--- config.mk ---
export PLATFORM = asap7
export DESIGN_NAME = dbus_uart_tx_flat
export DESIGN_NICKNAME = d
export VERILOG_FILES = /design/src/rtl/dbus_uart_tx_pkg.sv /design/src/rtl/dbus_uart_tx_if.sv /design/src/rtl/dbus_uart_tx_byte_fifo.sv /design/src/rtl/dbus_uart_tx.sv /design/src/flat_wrapper.sv
export SDC_FILE = /design/constraint.sdc
export NUM_CORES = 1
export LEC_CHECK = 0
export BUFFER_PORTS_ARGS = -buffer_cell BUFx4_ASAP7_75t_R
export CAP_MARGIN = 20
export CORE_MARGIN = 1
export CORE_UTILIZATION = 49
export CORNER = TC
export DETAILED_ROUTE_END_ITERATION = 6
export PLACE_DENSITY_LB_ADDON = 0.3
export SLEW_MARGIN = 20
export SYNTH_ARGS = -nofsm -noshare
export SYNTH_HDL_FRONTEND = slang
export SYNTH_HIERARCHICAL = 1
export SYNTH_MINIMUM_KEEP_SIZE = 0
export SYNTH_SLANG_ARGS = --single-unit
--- constraint.sdc ---
# times in ps, capacitances in fF
create_clock -name i_clock -period 1260 [get_ports i_clock]
set_input_delay 252 -clock i_clock [delete_from_list [all_inputs] [get_ports i_clock]]
set_output_delay 252 -clock i_clock [all_outputs]
set_load 10 [all_outputs]
--- src/rtl/dbus_uart_tx_pkg.sv ---
// Shared types and constants for the DBUS <-> host UART bridge.
package dbus_pkg;

    localparam int UART_DATA_BITS       = 8;
    localparam int DEFAULT_CLKS_PER_BIT = 217;

    typedef enum logic {
        R_IDLE,
        R_WAITCLR
    } rd_state_t;

    typedef enum logic [1:0] {
        T_IDLE,
        T_START,
        T_DATA,
        T_STOP
    } tx_state_t;

endpackage

--- src/rtl/dbus_uart_tx_if.sv ---
// Receive handshake of the DBUS link endpoint: byte, byte-waiting flag, one-cycle acknowledge.
interface dbus_uart_tx_if;

    logic [7:0] data;
    logic       avail;
    logic       read;

    modport master (
        output data,
        output avail,
        input  read
    );

    modport slave (
        input  data,
        input  avail,
        output read
    );

endinterface

--- src/rtl/dbus_uart_tx_byte_fifo.sv ---
// Byte FIFO with first-word-fall-through head and occupancy count; shared with the UART RX path.
module byte_fifo #(
    parameter int DEPTH = 4
) (
    input  logic       i_clock,
    input  logic       i_reset_n,
    input  logic       i_push,
    input  logic [7:0] i_data,
    input  logic       i_pop,
    output logic [7:0] o_data,
    output logic [4:0] o_count,
    output logic       o_full,
    output logic       o_empty
);

    localparam int         PTR_W     = (DEPTH > 1) ? $clog2(DEPTH) : 1;
    localparam logic [4:0] DEPTH_CNT = 5'(DEPTH);

    logic [7:0]       r_mem [DEPTH];
    logic [PTR_W-1:0] r_wr_ptr;
    logic [PTR_W-1:0] r_rd_ptr;
    logic [4:0]       r_count;
    logic             w_push;
    logic             w_pop;

    // Guards keep the pointers coherent even if a caller ignores full/empty.
    assign w_push = i_push && !o_full;
    assign w_pop  = i_pop && !o_empty;

    always_ff @(posedge i_clock) begin
        if (w_push) begin
            r_mem[r_wr_ptr] <= i_data;
        end
    end

    always_ff @(posedge i_clock or negedge i_reset_n) begin
        if (!i_reset_n) begin
            r_wr_ptr <= '0;
            r_rd_ptr <= '0;
            r_count  <= '0;
        end else begin
            if (w_push) begin
                r_wr_ptr <= r_wr_ptr + 1'b1;
            end
            if (w_pop) begin
                r_rd_ptr <= r_rd_ptr + 1'b1;
            end
            case ({w_push, w_pop})
                2'b10:   r_count <= r_count + 5'd1;
                2'b01:   r_count <= r_count - 5'd1;
                default: r_count <= r_count;
            endcase
        end
    end

    assign o_data  = r_mem[r_rd_ptr];
    assign o_count = r_count;
    assign o_full  = (r_count == DEPTH_CNT);
    assign o_empty = (r_count == 5'd0);

endmodule

--- src/rtl/dbus_uart_tx.sv ---
// DBUS-to-host bridge half: drains endpoint bytes into a FIFO and sends them as 8N1 UART frames.
//
// state      | meaning
// R_IDLE     | waiting for a byte at the endpoint and room in the FIFO
// R_WAITCLR  | byte taken; waiting for the endpoint to drop avail
// T_IDLE     | line high; pops the FIFO head when one is present
// T_START    | start bit (low)
// T_DATA     | data bits, LSB first
// T_STOP     | stop bit (high)
module dbus_uart_tx
    import dbus_pkg::*;
#(
    parameter int CLKS_PER_BIT = DEFAULT_CLKS_PER_BIT,
    parameter int FIFO_DEPTH   = 4
) (
    input  logic               i_clock,
    input  logic               i_reset_n,
    dbus_uart_tx_if.slave      bus,
    output logic               o_tx,
    output logic               o_busy,
    output logic               o_fifo_full,
    output logic [4:0]         o_fifo_count
);

    localparam logic [15:0] BAUD_RELOAD = 16'(CLKS_PER_BIT - 1);
    localparam logic [2:0]  LAST_BIT    = 3'(UART_DATA_BITS - 1);

    rd_state_t   r_rd_state;
    rd_state_t   w_rd_state_nxt;
    logic        r_read;
    logic        w_push;

    tx_state_t   r_tx_state;
    tx_state_t   w_tx_state_nxt;
    logic [15:0] r_baud;
    logic [15:0] w_baud_nxt;
    logic [2:0]  r_bit_idx;
    logic [2:0]  w_bit_idx_nxt;
    logic [7:0]  r_tx_byte;
    logic [7:0]  w_tx_byte_nxt;
    logic        r_tx;
    logic        w_tx_nxt;
    logic        w_pop;

    logic [7:0]  w_fifo_data;
    logic [4:0]  w_fifo_count;
    logic        w_fifo_full;
    logic        w_fifo_empty;

    byte_fifo #(
        .DEPTH (FIFO_DEPTH)
    ) u_fifo (
        .i_clock   (i_clock),
        .i_reset_n (i_reset_n),
        .i_push    (w_push),
        .i_data    (bus.data),
        .i_pop     (w_pop),
        .o_data    (w_fifo_data),
        .o_count   (w_fifo_count),
        .o_full    (w_fifo_full),
        .o_empty   (w_fifo_empty)
    );

    // Reader: one push per avail assertion; the endpoint drops avail two cycles after read.
    always_comb begin
        w_rd_state_nxt = r_rd_state;
        w_push         = 1'b0;
        case (r_rd_state)
            R_IDLE: begin
                if (bus.avail && !w_fifo_full) begin
                    w_push         = 1'b1;
                    w_rd_state_nxt = R_WAITCLR;
                end
            end
            R_WAITCLR: begin
                if (!bus.avail) begin
                    w_rd_state_nxt = R_IDLE;
                end
            end
            default: w_rd_state_nxt = R_IDLE;
        endcase
    end

    always_ff @(posedge i_clock or negedge i_reset_n) begin
        if (!i_reset_n) begin
            r_rd_state <= R_IDLE;
            r_read     <= 1'b0;
        end else begin
            r_rd_state <= w_rd_state_nxt;
            r_read     <= w_push;
        end
    end

    assign bus.read = r_read;

    // Serializer: the baud counter is held at reload in T_IDLE so every bit starts from a full period.
    always_comb begin
        w_tx_state_nxt = r_tx_state;
        w_baud_nxt     = (r_baud != 16'd0) ? (r_baud - 16'd1) : 16'd0;
        w_bit_idx_nxt  = r_bit_idx;
        w_tx_byte_nxt  = r_tx_byte;
        w_pop          = 1'b0;
        case (r_tx_state)
            T_IDLE: begin
                w_baud_nxt = BAUD_RELOAD;
                if (!w_fifo_empty) begin
                    w_pop          = 1'b1;
                    w_tx_byte_nxt  = w_fifo_data;
                    w_bit_idx_nxt  = 3'd0;
                    w_tx_state_nxt = T_START;
                end
            end
            T_START: begin
                if (r_baud == 16'd0) begin
                    w_baud_nxt     = BAUD_RELOAD;
                    w_bit_idx_nxt  = 3'd0;
                    w_tx_state_nxt = T_DATA;
                end
            end
            T_DATA: begin
                if (r_baud == 16'd0) begin
                    w_baud_nxt = BAUD_RELOAD;
                    if (r_bit_idx == LAST_BIT) begin
                        w_tx_state_nxt = T_STOP;
                    end else begin
                        w_bit_idx_nxt = r_bit_idx + 3'd1;
                    end
                end
            end
            T_STOP: begin
                if (r_baud == 16'd0) begin
                    w_baud_nxt     = BAUD_RELOAD;
                    w_tx_state_nxt = T_IDLE;
                end
            end
            default: w_tx_state_nxt = T_IDLE;
        endcase

        // Line level is registered alongside the state so o_tx is glitch-free.
        case (w_tx_state_nxt)
            T_START: w_tx_nxt = 1'b0;
            T_DATA:  w_tx_nxt = w_tx_byte_nxt[w_bit_idx_nxt];
            default: w_tx_nxt = 1'b1;
        endcase
    end

    always_ff @(posedge i_clock or negedge i_reset_n) begin
        if (!i_reset_n) begin
            r_tx_state <= T_IDLE;
            r_baud     <= BAUD_RELOAD;
            r_bit_idx  <= 3'd0;
            r_tx_byte  <= 8'd0;
            r_tx       <= 1'b1;
        end else begin
            r_tx_state <= w_tx_state_nxt;
            r_baud     <= w_baud_nxt;
            r_bit_idx  <= w_bit_idx_nxt;
            r_tx_byte  <= w_tx_byte_nxt;
            r_tx       <= w_tx_nxt;
        end
    end

    assign o_tx         = r_tx;
    assign o_busy       = (r_tx_state != T_IDLE);
    assign o_fifo_full  = w_fifo_full;
    assign o_fifo_count = w_fifo_count;

endmodule
--- src/flat_wrapper.sv ---
// flat-port wrapper written by rule: the top's interface ports become plain ports
module dbus_uart_tx_flat import dbus_pkg::*;
#(
    parameter int CLKS_PER_BIT = DEFAULT_CLKS_PER_BIT,
    parameter int FIFO_DEPTH   = 4
)
  (i_clock, i_reset_n, o_tx, o_busy, o_fifo_full, o_fifo_count, bus_data, bus_avail, bus_read);
  dbus_uart_tx_if bus_i ();
  input  logic i_clock;
  input  logic i_reset_n;
  output logic o_tx;
  output logic o_busy;
  output logic o_fifo_full;
  output logic [4:0] o_fifo_count;
  input wire logic [$bits(bus_i.data)-1:0] bus_data;
  input wire logic [$bits(bus_i.avail)-1:0] bus_avail;
  output wire logic [$bits(bus_i.read)-1:0] bus_read;
  assign bus_i.data = bus_data;
  assign bus_i.avail = bus_avail;
  assign bus_read = bus_i.read;
  dbus_uart_tx #(.CLKS_PER_BIT(CLKS_PER_BIT), .FIFO_DEPTH(FIFO_DEPTH)) u_core (.i_clock(i_clock), .i_reset_n(i_reset_n), .bus(bus_i), .o_tx(o_tx), .o_busy(o_busy), .o_fifo_full(o_fifo_full), .o_fifo_count(o_fifo_count));
endmodule
== Word level (Yosys, flattened, before mapping) ==
Memories as Yosys holds them, arrays and structs flattened.
Index checks and enable logic that the tools add are counted.

* Memories kept: 1
* Bits in registers: 41
* Bits in writable memories: 32
* Output and inout port bits: 9
* Word-level logic and storage cells: 68
* Input port bits: 11

* Eq/ne operators: 9
* Muxes and demuxes: 28
* Bitwise logic cells: 1
* Reductions and logical operators: 12
* $add $sub $neg: 6
* $lt $le $gt $ge: 1

{| class="wikitable"
|+ Memory list
! name !! depth !! width !! read ports !! clocked after Yosys merged registers in !! write ports !! line !! source
|-
| u_core.u_fifo.r_mem || 4 || 8 || 1 || 0 || 1 || dbus_uart_tx_byte_fifo.sv:19 || <nowiki>logic [7:0] r_mem [DEPTH];</nowiki>
|}

{| class="wikitable"
|+ Operators by type and width
! kind !! count
|-
| 16-bit two-way mux || 2
|-
| 16-bit one-hot mux with 2 select lines || 1
|-
| 16-bit logical NOT || 1
|-
| 8-bit two-way mux || 2
|-
| 16-bit nonzero test || 1
|-
| 16-bit by 1-bit subtractor with 16-bit output, second input constant || 1
|-
| 3-bit two-way mux || 4
|-
| 2-bit two-way mux || 5
|-
| 5-bit one-hot mux with 2 select lines || 1
|-
| 3-bit one-hot mux with 3 select lines || 1
|-
| 2-bit == test, second input constant || 4
|-
| 1-bit two-way mux || 8
|-
| 2-bit one-hot mux with 4 select lines || 1
|-
| 2-bit by 1-bit == test with 1-bit output, second input constant || 3
|-
| 5-bit by 1-bit adder with 5-bit output, second input constant || 1
|-
| 5-bit by 3-bit == test with 1-bit output, second input constant || 1
|-
| 5-bit logical NOT || 1
|-
| 5-bit by 1-bit subtractor with 5-bit output, second input constant || 1
|-
| 2-bit by 1-bit adder with 2-bit output, second input constant || 2
|-
| 3-bit by 4-bit < comparator with 1-bit output, second input constant || 1
|-
| 1-bit one-hot mux with 2 select lines || 2
|-
| 2-bit nonzero test || 2
|-
| 3-bit by 1-bit adder with 3-bit output, second input constant || 1
|-
| 1-bit binary-select mux with 3-bit select || 1
|-
| other kinds (6) || 9
|}

== Depth between registers and ports, before layout ==
Gate-level depths: netlist (run 1).

* Depth in word-level cells: 8
* Mapped depth: 16

== Hierarchy ==
Netlist (run 1), hierarchy kept.

{| class="wikitable"
|+ Modules (own cells, without submodules)
! module !! times used !! cells an instance !! seq. area each (um^2) !! area each (um^2)
|-
| byte_fifo || 1 || 246 || 12.743 || 32.193
|-
| dbus_uart_tx || 1 || 174 || 12.131 || 26.317
|}

== Least setup slack after synthesis (run 1) ==
OpenSTA, ideal clock, no wires.

* Path kind: input port to flip-flop
* From: input bus_avail
* To: register u_core.u_fifo.r_count[3], in the netlist u_core/u_fifo/o_count[3]
* Required time: 1234.0 ps
* Stages: 12
* Slack: 638.2 ps
* Arrival time: 595.9 ps
* Buffers on the path: 1
* Cells stage by stage: AND3x1 > INVx1 > BUFx6f > NOR2x1 > NOR2x1 > FAx1 > INVx1 > FAx1 > INVx1 > OR4x2 > OA211x2 > XNOR2x1

* Longest elaborated chain between the ends: 6
* Elaborated cells between the ends (all ways): 8
* Classes of those cells: 2 x eq/ne; 3 x mux; 3 x reduce/logical

{| class="wikitable"
|+ RTL lines
! element !! line !! source
|-
| start: declaration || flat_wrapper.sv:16 || <nowiki>input wire logic [$bits(bus_i.avail)-1:0] bus_avail;</nowiki>
|-
| 1-bit logical AND (*) || dbus_uart_tx.sv:70 || <nowiki>if (bus.avail && !w_fifo_full) begin</nowiki>
|-
| 1-bit two-way mux (*) || dbus_uart_tx.sv:70 ||
|-
| 1-bit two-way mux (*) || dbus_uart_tx.sv:68 || <nowiki>case (r_rd_state)</nowiki>
|-
| 1-bit logical AND (*) || dbus_uart_tx_byte_fifo.sv:27 || <nowiki>assign w_push = i_push && !o_full;</nowiki>
|-
| 2-bit by 1-bit == test with 1-bit output or 2-bit == test (tied branches) || dbus_uart_tx_byte_fifo.sv:48 || <nowiki>case ({w_push, w_pop})</nowiki>
|-
| 5-bit one-hot mux with 2 select lines or 2-bit nonzero test (tied branches) || -- ||
|-
| end signal: assignment || dbus_uart_tx_byte_fifo.sv:49 || <nowiki>2'b10: r_count <= r_count + 5'd1;</nowiki>
|-
| end signal: assignment || dbus_uart_tx_byte_fifo.sv:50 || <nowiki>2'b01: r_count <= r_count - 5'd1;</nowiki>
|-
| end signal: assignment || dbus_uart_tx_byte_fifo.sv:51 || <nowiki>default: r_count <= r_count;</nowiki>
|-
| end: declaration || dbus_uart_tx_byte_fifo.sv:22 || <nowiki>logic [4:0] r_count;</nowiki>
|}

Mark *: on every way between the ends. The rest lies on a longest branch, timed or not.
A chain may end at the register's enable or synchronous reset.

== Final worst setup path (run 1) ==
* From: input bus_avail
* To: register u_core.u_fifo.r_count[3], in the netlist u_core/u_fifo/o_count[3]

* Longest elaborated chain between the ends: 6
* Elaborated cells between the ends (all ways): 8
* Classes of those cells: 2 x eq/ne; 3 x mux; 3 x reduce/logical

{| class="wikitable"
|+ RTL lines
! element !! line !! source
|-
| 1-bit logical AND (*) || dbus_uart_tx.sv:70 ||
|-
| 1-bit two-way mux (*) || dbus_uart_tx.sv:70 ||
|-
| 1-bit two-way mux (*) || dbus_uart_tx.sv:68 ||
|-
| named net u_core.w_push || dbus_uart_tx.sv:31 || <nowiki>logic w_push;</nowiki>
|-
| 1-bit logical AND (*) || dbus_uart_tx_byte_fifo.sv:27 ||
|-
| 2-bit by 1-bit == test with 1-bit output or 2-bit == test (tied branches) || dbus_uart_tx_byte_fifo.sv:48 ||
|-
| 5-bit one-hot mux with 2 select lines or 2-bit nonzero test (tied branches) || -- ||
|}

The timed path passes the listed nets; every way through them passes the cells marked *.

==> results of run 1 <==
==> layer usage <==
layer,vias to the layer above,share of wire [%]
M5,0,2.3
M7,-,0
M4,21,4.7
M1,1460,-
M6,0,0
M2,2031,43
M3,121,49
==> critical path, stage by stage <==
cell and delay [ps]:
BUFx4 20, AND3x1 46, INVx1 56, NOR2x1 35
NOR2x1 29, FAx1 33, INVx1 22, FAx1 44
INVx1 17, OR4x2 45, OA211x2 41, XNOR2x1 13
==> registers in the layout, summed over array words and instances, names as in the netlist <==
name                    count
u_core/bus.read             1
u_core/o_tx                 1
u_core/r_baud              16
u_core/r_bit_idx            3
u_core/r_rd_state           1
u_core/r_tx_byte            8
u_core/r_tx_state           2
u_core/u_fifo/o_count       5
u_core/u_fifo/r_mem        32
u_core/u_fifo/r_rd_ptr      2
u_core/u_fifo/r_wr_ptr      2
==> cells in the mapped netlist, types with 2 or more instances <==
cell | count | area share, %
INVx1 | 58 | 4.3
OA21x2 | 42 | 7.3
DFFASRHQNx1 | 41 | 27
NAND2x1 | 35 | 5.2
DFFHQNx1 | 32 | 16
AO21x1 | 27 | 4.0
OR3x1 | 21 | 3.1
NOR2x1 | 18 | 2.7
AND2x2 | 17 | 2.5
AOI21x1 | 13 | 2.6
XNOR2x2 | 13 | 3.6
OA211x2 | 11 | 2.2
AND3x1 | 8 | 1.2
AND4x1 | 8 | 1.4
AND4x2 | 8 | 1.6
BUFx2 | 8 | 1.0
BUFx6f | 5 | 1.2
BUFx3 | 4 | 0.60
OA22x2 | 4 | 1.0
OA31x2 | 4 | 1.5
OR4x1 | 4 | 0.70
XOR2x2 | 4 | 1.1
AO211x2 | 3 | 1.2
AOI211x1 | 3 | 0.90
OAI21x1 | 3 | 0.60
AND2x4 | 2 | 0.50
AO221x1 | 2 | 0.50
FAx1 | 2 | 0.70
INVx2 | 2 | 0.20
OR2x2 | 2 | 0.30
OR4x2 | 2 | 0.40
OR5x1 | 2 | 0.40
TIEHIx1 | 2 | 0.15
==> cells by family (layout without fill, tap and decap cells) <==
group | Yosys count | count (layout) | share of synthesized area, %
AND/OR/NAND/NOR | 131 | 131 | 21.31
buffers and inverters | 80 | 96 | 8.049
other | 2 | 41 | 0.1495
flip-flops | 73 | 73 | 42.51
XOR/XNOR | 18 | 18 | 4.959
adder cells (fa/ha/maj) | 2 | 2 | 0.6977
AO/OA/AOI/OAI | 114 | 114 | 22.33
==> area by class of cell <==
type	count	share of cell area, %
tap	80	3.616
sequential	73	38.55
multi-input combinational	265	44.70
clock buffer	11	2.418
tie	41	2.780
timing repair buffer	20	3.141
clock inverter	5	0.6780
inverter	60	4.113
==> final timing paths <==
| path | to | startpoint | slack (ps) | cells past startpoint |
|---|---|---|---|---|
| worst min register to register | u_core/u_fifo/r_mem[0][7]$_DFFE_PP_ | u_core/u_fifo/r_mem[0][7]$_DFFE_PP_ | 65 | 2 |
| worst max register to register | u_core/u_fifo/o_count[3]$_DFFE_PN0P_ | u_core/u_fifo/o_count[0]$_DFFE_PN0P_ | 658 | 14 |
| worst min-delay path | u_core/u_fifo/r_mem[0][7]$_DFFE_PP_ | u_core/u_fifo/r_mem[0][7]$_DFFE_PP_ | 65 | 2 |
| worst max-delay path | u_core/u_fifo/o_count[3]$_DFFE_PN0P_ | bus_avail | 649 | 12 |
| max in group asynchronous | u_core/o_tx$_DFF_PN1_ | i_reset_n | 997 | 1 |
| min in group asynchronous | u_core/r_rd_state$_DFF_PN0_ | i_reset_n | 203 | 1 |
==> through the flow <==
| stage | setup slack (ps) | utilization, % | cells |
|---|---|---|---|
| 2_1_floorplan | 638.2 | - | 459 |
| 3_3_place_gp | 591.3 | 53.33 | 539 |
| 3_5_place_dp | 581.6 | 53.33 | 539 |
| 4_1_cts | 653.8 | 55.04 | 555 |
| 5_1_grt | 635.8 | 55.04 | 555 |
| 6_report | 649.1 | 55.04 | 555 |
==> report_power, final <==
group	internal [mW]	switching, mW	total [mW]
Sequential	0.0908	0.0192	0.110
Clock	0.0261	0.0266	0.0526
Combinational	0.0425	0.0412	0.0837
==> impl_results.md, run 1 <==
- Hold buffer count at cts: 0
- Initial Util: 49.91%
- M4 Wirelength: approximately 42 µm
- Max-slew violation count: 0
- Syn avg cell area: around 0.14 µm²
- Layout net count: ~480
- Multi-input logic area: about 29 µm²
- CTS tree: done
- Ys Warns: 34
- Post-DP HPWL: 622.8 µm
- Grt peak-use layer: M2
- PwrDens: about 3800 nW/µm²
- Area growth syn-to-layout: 10.27%
- P_leak: ~53 nW
- Sequential area share after synthesis: between 40% and 50%
- Synth cell types: between 40 and 50
- Final Instance Area: around 65 µm²
- Mapped cell area: 58.51 µm²
- Total grt overflow: 0
- Gpl congestion: ~0.53
- Post-CTS Setup Bufs: 0
- FF+latch count, synth: 73
- Final critical path time including I/O delays and setup: 610.9 ps
- FF/Latch Area: 24.87 µm²
- Post-cts resize count: 0
- M2 Use GR: ~16%
- Fin Setup TNS: 0 ps
- First-pass GRT wire length: roughly 1.5 mm
- Fillers: slightly above 600
- Buffer levels on the longest clock path: 2
- Grt M3 use: between 10% and 20%
- Most frequent cells in the layout: INVx1, OA21x2, DFFASRHQNx1, TIEHIx1, NAND2x1
- Fin crit share: between 40% and 50%
- Post-Place Cell Area: 62.52 µm²
- VDD IR-drop max: around 1.1 mV
- Vias: between 3,000 and 4,000
- Die W: between 10 and 15 µm
- Rel. slew slack: 34.93%
- Gate Count Post-Synth: 420
- # IOs: 20
- ANT cells: 0
- Global Route Usage Sum: just under 7%
- Grt M4 use: under 10%
- Crit path launch type: primary input
- Worst-Skew Late Latency: 63 ps
- Clock Skew: ~5 ps
- Port buffer count: 19
- Worst-Margin Slew: around 210 ps
- Vias in the first global route: about 3,400
- Max Cap Violations: 0
- Leading cell type in the layout, fill and taps excluded: INVx1
- Die area: 167.1 µm²
- Initial drt markers: 56
- M2 wire length: between 300 and 400 µm
- Core area: 117.2 µm²
- CP Capture Type: flip-flop
- Share of cells above drive strength 1: between 30% and 40%
- CP Max Fanout: 12
- Fmax: approximately 1600 MHz
- Largest net degree at the start of global routing: between 40 and 50
- CTS Sinks: 73
- Root Buffer: BUFx4
- CP required: between 1000 and 1500 ps
- Routed wl M3: about 440 µm
- Min Hold Slack: between 60 and 70 ps
- Post-route ant nets: 0
- Clock buffer count from CTS: 9
- Placement Rows: 40
- CP Class: primary input to flip-flop
- Hold Violations, Final: 0
- RSZ-0062 raised after global routing: no
- H-tree depth: 3
- Top FF cell, synth: DFFASRHQNx1
- Worst min path class: flip-flop to flip-flop
- Total power: 0.2464 mW
- Residual DRC: 0
- Status: complete, no violations
- Wire per inst: ~1.6 µm
- Vias/cell: 6.546
- Drt first pass iters: 2
- Ys async rst share: ~56%
- Final WL: between 800 and 900 µm
- Chip Height: between 10 and 15 µm
- Crit path DAT: between 600 and 700 ps
- Final setup vio count: 0
- Worst-path clk slew: ~26 ps
Power figures use the tool's default switching activity.
==> run 2: changes to the inputs <==
- ABC_AREA: unset -> 1
- clock period: 1260 -> 525 ps (I/O delays scaled with it)
==> impl_results.md, run 2 <==
- Hold Violations, Final: 0 (unchanged)
- Syn avg cell area: 0.1418 µm² (was 0.1393 µm²)
- First-pass GRT wire length: 1.456 mm (was 1.514 mm)
- Post-CTS Setup Bufs: 0 (unchanged)
- Mapped cell area: 56.85 µm² (was 58.51 µm²)
- H-tree depth: 3 (unchanged)
- Total power: 0.5854 mW (was 0.2464 mW)
- Post-Place Cell Area: 61.15 µm² (was 62.52 µm²)
- PwrDens: 9238 nW/µm² (was 3820 nW/µm²)
- Initial Util: 50.49% (was 49.91%)
- Fin Setup TNS: 0 ps (unchanged)
- Most frequent cell after synthesis: NAND2x1 (was INVx1)
- Hold buffer count at cts: 0 (unchanged)
- Synth top area share: 27.34% (was 26.56%)
- Die area: 163.1 µm² (was 167.1 µm²)
- Status: complete, no violations (unchanged)
- Chip Height: 12.77 µm (was 12.93 µm)
- Dominant cells by area after synthesis: DFFASRHQNx1, DFFHQNx1, OAI21x1 (was DFFASRHQNx1, DFFHQNx1, OA21x2)
- ANT cells: 0 (unchanged)
- Routed wl M3: 455 µm (was 443 µm)
- Pre-CTS setup slack: 65.81 ps (was 581.6 ps)
- Final WL: 839 µm (was 898 µm)
- Final critical path time including I/O delays and setup: about 460 ps
- VDD IR-drop max: 3.750 mV (was 1.109 mV)
- Root Buffer: BUFx4 (unchanged)
- Largest register FFs: 32 (unchanged)
- Layout net count: 475 (was 483)
- Reg with most FFs: u_core/u_fifo/r_mem (unchanged)
- Min Hold Slack: 50.78 ps (was 65.31 ps)
- Largest net degree at the start of global routing: 42 (unchanged)
- Worst min path class: flip-flop to flip-flop (unchanged)
- M4 Wirelength: 41 µm (was 42 µm)
- Gpl congestion: 0.5383 (was 0.5292)
- CP required: 570 ps (was 1304 ps)
- Worst-path clk slew: 24 ps (was 26 ps)
- Clock Skew: 4.175 ps (was 5.026 ps)
- Clock buffer count from CTS: 9 (unchanged)
- Fillers: 572 (was 617)
- Share of cells above drive strength 1: 17.77% (was 32.42%)
- Dpl cells: 529 (was 539)
- Max Cap Violations: 0 (unchanged)
- Top cell type by total area after synthesis: DFFASRHQNx1 (unchanged)
- Fmax: roughly 2200 MHz
- Buffer levels on the longest clock path: 2 (unchanged)
- Post-DP HPWL: 639.4 µm (was 622.8 µm)
- CTS Sinks: 73 (unchanged)
- Final core utilization: 56.28% (was 55.04%)
- Regs by FF count: u_core/u_fifo/r_mem (32), u_core/r_baud (16), u_core/r_tx_byte (8) (unchanged)
- Synth cell types: 34 (was 43)
- Post-route ant nets: 0 (unchanged)
- Area growth syn-to-layout: 11.47% (was 10.27%)
- CTS tree: done (unchanged)
- Crit path launch type: flip-flop (was primary input)
- Synth top cells by count: NAND2x1, AO21x1, OAI21x1 (was INVx1, OA21x2, DFFASRHQNx1)
- Rel. slew slack: 49.00% (was 34.93%)
- Vias: 3,414 (was 3,633)
- Final Non-Filler Cells: 545 (was 555)
- Die W: 12.77 µm (was 12.93 µm)
- M2 wire length: 324 µm (was 390 µm)
- Final setup vio count: 0 (unchanged)
- CP Capture Type: flip-flop (unchanged)
- Post-cts resize count: 0 (unchanged)
- Ys Warns: 34 (unchanged)
- Max-slew violation count: 0 (unchanged)
- Final Instance Area: 63.36 µm² (was 64.52 µm²)
- Worst-Margin Slew: 163.2 ps (was 208.2 ps)
- Initial drt markers: 77 (was 56)
- Ys async rst share: 56.16% (unchanged)
- Leading cell type in the layout, fill and taps excluded: NAND2x1 (was INVx1)
- Global Route Usage Sum: 6.752% (was 6.888%)
- Drt first pass iters: 3 (was 2)
- FF/Latch Area: 24.87 µm² (unchanged)
- Top FF cell, synth: DFFASRHQNx1 (unchanged)
- CP Max Fanout: 19 (was 12)
- Multi-input logic area: 27.89 µm² (was 28.84 µm²)
- Most frequent cells in the layout: NAND2x1, AO21x1, OAI21x1 (was INVx1, OA21x2, DFFASRHQNx1, TIEHIx1, NAND2x1)
- Wire per inst: 1.539 µm (was 1.618 µm)
- Crit path DAT: 500 ps (was 655 ps)
- # IOs: 20 (unchanged)
- Placement Rows: 39 (was 40)
- Residual DRC: 0 (unchanged)
- Fin worst setup slack: 69.66 ps (was 649.1 ps)
- Gate Count Post-Synth: 401 (was 420)
- Fin crit share: between 80 and 90%
- Vias in the first global route: 3,320 (was 3,378)
- Worst-Skew Late Latency: 63 ps (about the same)
- Core area: 112.6 µm² (was 117.2 µm²)
- FF+latch count, synth: 73 (unchanged)
- Vias/cell: 6.264 (was 6.546)
- Port buffer count: 19 (unchanged)
- RSZ-0062 raised after global routing: no (unchanged)
- Sequential area share after synthesis: 43.75% (was 42.51%)
- CP Class: flip-flop to flip-flop (was primary input to flip-flop)
- P_leak: 52.06 nW (was 52.87 nW)
- Total grt overflow: 0 (unchanged)
==> run 2: cell types whose count changed in the layout (fill, tap and decap cells not counted), moves of 9 or more <==
| cell | previous run | this run |
|---|---|---|
| OAI21x1 | 3 | 45 |
| OA21x2 | 42 | 8 |
| AO21x1 | 27 | 51 |
| INVx1 | 58 | 34 |
| NAND2x1 | 35 | 56 |
| NOR2x1 | 18 | 39 |
| OR3x1 | 21 | 5 |
| XNOR2x2 | 13 | 1 |
| OA211x2 | 11 | 0 |
| AND2x2 | 17 | 8 |
==> run 2: cell type report <==
cell class                 instances  share of cell area, %
tap                               78                  3.590
tie                               41                  2.830
clock buffer                      15                  3.336
inverter                          39                  2.922
timing repair buffer              25                  3.889
multi-input combinational        273                  44.02
clock inverter                     1                 0.1611
sequential                        73                  39.25
==> run 2: logic make-up after synthesis <==
group / after synthesis / share of synthesized area [%]
flops: 73 / 43.75
xor+xnor: 8 / 2.283
simple gates: 143 / 24.13
compound gates: 120 / 21.93
buf+inv: 53 / 7.027
fa+ha+maj: 2 / 0.7181
other cells: 2 / 0.1539
==> run 2: worst max-delay path, cell delays in order (launching register included) <==
cell         delay, ps
DFFASRHQNx1         80
NAND3x1             41
NOR2x1              22
INVx1               21
NAND2x2             15
INVx4               24
OAI21x1             45
NOR2x1              36
FAx1                31
INVx1               24
FAx1                23
XOR2x2              35
AO21x1              25
AOI21x1             13
==> run 2: layer usage <==
layer  part of all wire [%]  vias up  track usage [%]
M2                       39     1925            14.28
M5                      2.3        0            2.408
M6                        0        0                0
M7                        0        -                0
M4                      4.9       22            1.749
M1                        -     1376                -
M3                       54       91            14.48
==> run 2: path summary, 6_finish.rpt <==
check	cells past startpoint	endpoint	slack (ps)	startpoint
worst max-delay path	13	u_core/u_fifo/o_count[3]$_DFFE_PN0P_	70	u_core/u_fifo/o_count[4]$_DFFE_PN0P_
worst min-delay path	1	u_core/u_fifo/r_mem[3][2]$_DFFE_PP_	51	u_core/u_fifo/r_mem[3][2]$_DFFE_PP_
worst max register to register	13	u_core/u_fifo/o_count[3]$_DFFE_PN0P_	70	u_core/u_fifo/o_count[4]$_DFFE_PN0P_
worst min register to register	1	u_core/u_fifo/r_mem[3][2]$_DFFE_PP_	51	u_core/u_fifo/r_mem[3][2]$_DFFE_PP_
max in group asynchronous	1	u_core/r_baud[6]$_DFF_PN1_	405	i_reset_n
min in group asynchronous	1	u_core/r_baud[0]$_DFF_PN0_	56	i_reset_n
==> run 2: power breakdown <==
part | switching (mW) | leakage, nW | internal, mW
Sequential | 0.0391 | 14.4 | 0.224
Combinational | 0.112 | 34.8 | 0.0740
Clock | 0.0586 | 2.94 | 0.0770
==> run 3: changes to the inputs <==
- CORE_UTILIZATION: 49 -> 55
==> impl_results.md, run 3 (synthesis results as in run 2) <==
- Die W: 12.17 µm (was 12.77 µm)
- CTS Sinks: 73 (unchanged)
- Vias/cell: 6.219 (was 6.264)
- Placement Rows: 37 (was 39)
- FF-to-FF path depth: 13 (unchanged)
- First-pass GRT wire length: 1.432 mm (was 1.456 mm)
- Post-CTS Setup Bufs: 0 (unchanged)
- Max-slew violation count: 0 (unchanged)
- Fin worst setup slack: 63.90 ps (was 69.66 ps)
- R2r endpoint: u_core/u_fifo/o_count[3]$_DFFE_PN0P_ (unchanged)
- Global Route Usage Sum: 7.311% (was 6.752%)
- Layout net count: 474 (was 475)
- Fillers: 529 (was 572)
- Crit path launch type: flip-flop (unchanged)
- Final WL: 805 µm (was 839 µm)
- Share of cells above drive strength 1: 17.60% (was 17.77%)
- Hold Violations, Final: 0 (unchanged)
- Min Hold Slack: 49.11 ps (was 50.78 ps)
- Total grt overflow: 0 (unchanged)
- Worst-Margin Slew: 166.3 ps (was 163.2 ps)
- VDD IR-drop max: 3.227 mV (was 3.750 mV)
- CP Class: flip-flop to flip-flop (unchanged)
- Reg with most FFs: u_core/u_fifo/r_mem (unchanged)
- CP Max Fanout: 19 (unchanged)
- PwrDens: 8786 nW/µm² (was 9238 nW/µm²)
- Residual DRC: 0 (unchanged)
- Root Buffer: BUFx2 (was BUFx4)
- Final Non-Filler Cells: 540 (was 545)
- P_leak: 50.77 nW (was 52.06 nW)
- Vias in the first global route: 3,321 (was 3,320)
- # IOs: 20 (unchanged)
- Leading cell type in the layout, fill and taps excluded: NAND2x1 (unchanged)
- Worst Hold Launch: u_core/u_fifo/r_mem[1][3]$_DFFE_PP_ (was u_core/u_fifo/r_mem[3][2]$_DFFE_PP_)
- Die area: 148.0 µm² (was 163.1 µm²)
- M2 wire length: 307 µm (was 324 µm)
- CTS tree: done (unchanged)
- Fmax: 2169 MHz (was 2196 MHz)
- Post-route ant nets: 0 (unchanged)
- Dpl cells: 524 (was 529)
- Most frequent cells in the layout: NAND2x1, AO21x1, OAI21x1 (unchanged)
- Initial Util: 56.35% (was 50.49%)
- Status: complete, no violations (unchanged)
- Hold Path Sink: u_core/u_fifo/r_mem[1][3]$_DFFE_PP_ (was u_core/u_fifo/r_mem[3][2]$_DFFE_PP_)
- ANT cells: 0 (unchanged)
- Gpl congestion: 0.5505 (was 0.5383)
- Buffer levels on the longest clock path: 2 (unchanged)
- Fin Setup TNS: 0 ps (unchanged)
- Wire per inst: 1.491 µm (was 1.539 µm)
- Fin crit share: 87.83% (was 86.73%)
- Port buffer count: 19 (unchanged)
- H-tree depth: 3 (unchanged)
- Post-DP HPWL: 631.4 µm (was 639.4 µm)
- Worst Hold Depth: 1 (unchanged)
- Crit path DAT: 509 ps (was 500 ps)
- Worst-path clk slew: 37 ps (was 24 ps)
- Pre-CTS setup slack: 68.17 ps (was 65.81 ps)
- Clock buffer count from CTS: 9 (unchanged)
- CP Capture Type: flip-flop (unchanged)
- Drt first pass iters: 4 (was 3)
- Post-Place Cell Area: 60.94 µm² (was 61.15 µm²)
- Chip Height: 12.17 µm (was 12.77 µm)
- Worst min path class: flip-flop to flip-flop (unchanged)
- Worst-Skew Late Latency: 65 ps (was 63 ps)
- Rel. slew slack: 48.02% (was 49.00%)
- RSZ-0062 raised after global routing: no (unchanged)
- Regs by FF count: u_core/u_fifo/r_mem (32), u_core/r_baud (16), u_core/r_tx_byte (8) (unchanged)
- Initial drt markers: 76 (was 77)
- Setup slack, reg-to-reg: 64 ps (was 70 ps)
- Final Instance Area: 62.50 µm² (was 63.36 µm²)
- Area growth syn-to-layout: 9.952% (was 11.47%)
- M4 Wirelength: 37 µm (was 41 µm)
- Largest register FFs: 32 (unchanged)
- CP required: 572 ps (was 570 ps)
- Max Cap Violations: 0 (unchanged)
- Vias: 3,358 (was 3,414)
- Final setup vio count: 0 (unchanged)
- Final critical path time including I/O delays and setup: 461.1 ps (was 455.3 ps)
- Routed wl M3: 439 µm (was 455 µm)
- Post-cts resize count: 0 (unchanged)
- Clock Skew: 6.086 ps (was 4.175 ps)
- Largest net degree at the start of global routing: 42 (unchanged)
- Hold buffer count at cts: 0 (unchanged)
- Core area: 100.9 µm² (was 112.6 µm²)
- Worst R2R Start: u_core/u_fifo/o_count[4]$_DFFE_PN0P_ (unchanged)
==> run 3: changes by cell type in the layout (fill, tap and decap cells not counted) <==
cell | before | now
BUFx2 | 0 | 11
BUFx4 | 28 | 19
BUFx4f | 3 | 0
INVx3 | 1 | 4
BUFx10 | 2 | 0
BUFx3 | 6 | 5
==> run 3: how the worst max path moves through the flow <==
stage	from	end	slack, ps	depth (start not counted)
CTS	u_core/u_fifo/o_count[4]$_DFFE_PN0P_	u_core/u_fifo/o_count[3]$_DFFE_PN0P_	62	13
detailed placement	u_core/u_fifo/o_count[3]$_DFFE_PN0P_	u_core/u_fifo/o_count[3]$_DFFE_PN0P_	68	14
global route	u_core/u_fifo/o_count[4]$_DFFE_PN0P_	u_core/u_fifo/o_count[3]$_DFFE_PN0P_	38	13
floorplan	u_core/u_fifo/o_count[3]$_DFFE_PN0P_	u_core/u_fifo/o_count[3]$_DFFE_PN0P_	5	15
global placement	u_core/u_fifo/o_count[3]$_DFFE_PN0P_	u_core/u_fifo/o_count[3]$_DFFE_PN0P_	82	14
finish	u_core/u_fifo/o_count[4]$_DFFE_PN0P_	u_core/u_fifo/o_count[3]$_DFFE_PN0P_	64	13
==> run 3: area by class of cell <==
| cell class | count | area, µm² | share of cell area [%] |
|---|---|---|---|
| Multi-Input combinational cell | 273 | 27.89 | 44.62 |
| Sequential cell | 73 | 24.87 | 39.79 |
| Timing Repair Buffer | 24 | 2.377 | 3.802 |
| Tap cell | 74 | 2.158 | 3.452 |
| Inverter | 39 | 1.852 | 2.962 |
| Tie cell | 41 | 1.793 | 2.869 |
| Clock buffer | 12 | 1.239 | 1.983 |
| Clock inverter | 4 | 0.3208 | 0.5132 |
==> run 3: per-stage QoR <==
step | power (mW) | utilization [%]
5_1_grt | 0.5703 | 61.96
3_5_place_dp | 0.4546 | 60.41
3_3_place_gp | 0.4509 | 60.41
2_1_floorplan | 0.4343 | -
6_report | 0.5491 | 61.96
4_1_cts | 0.5516 | 61.96
==> run 3: report_power, final <==
part           internal [mW]  switching, mW  total [mW]
registers              0.223         0.0389       0.262
logic                 0.0734          0.111       0.184
clock network         0.0432         0.0592       0.102
==> run 3: worst max-delay path, cell delays in order (launching register included) <==
cell         delay (ps)
DFFASRHQNx1          84
NAND3x1              41
NOR2x1               21
INVx1                21
NAND2x2              15
INVx4                24
OAI21x1              45
NOR2x1               36
FAx1                 30
INVx1                24
FAx1                 24
XOR2x2               35
AO21x1               25
AOI21x1              12
==> run 3: metal layers <==
layer  share of wire [%]  track usage [%]  vias to the layer above
M3                    55            15.77                       94
M1                     -                -                     1374
M5                   2.6            2.752                        0
M4                   4.6            1.693                       26
M2                    38            15.44                     1864
M7                     0                0                        -
M6                     0                0                        0
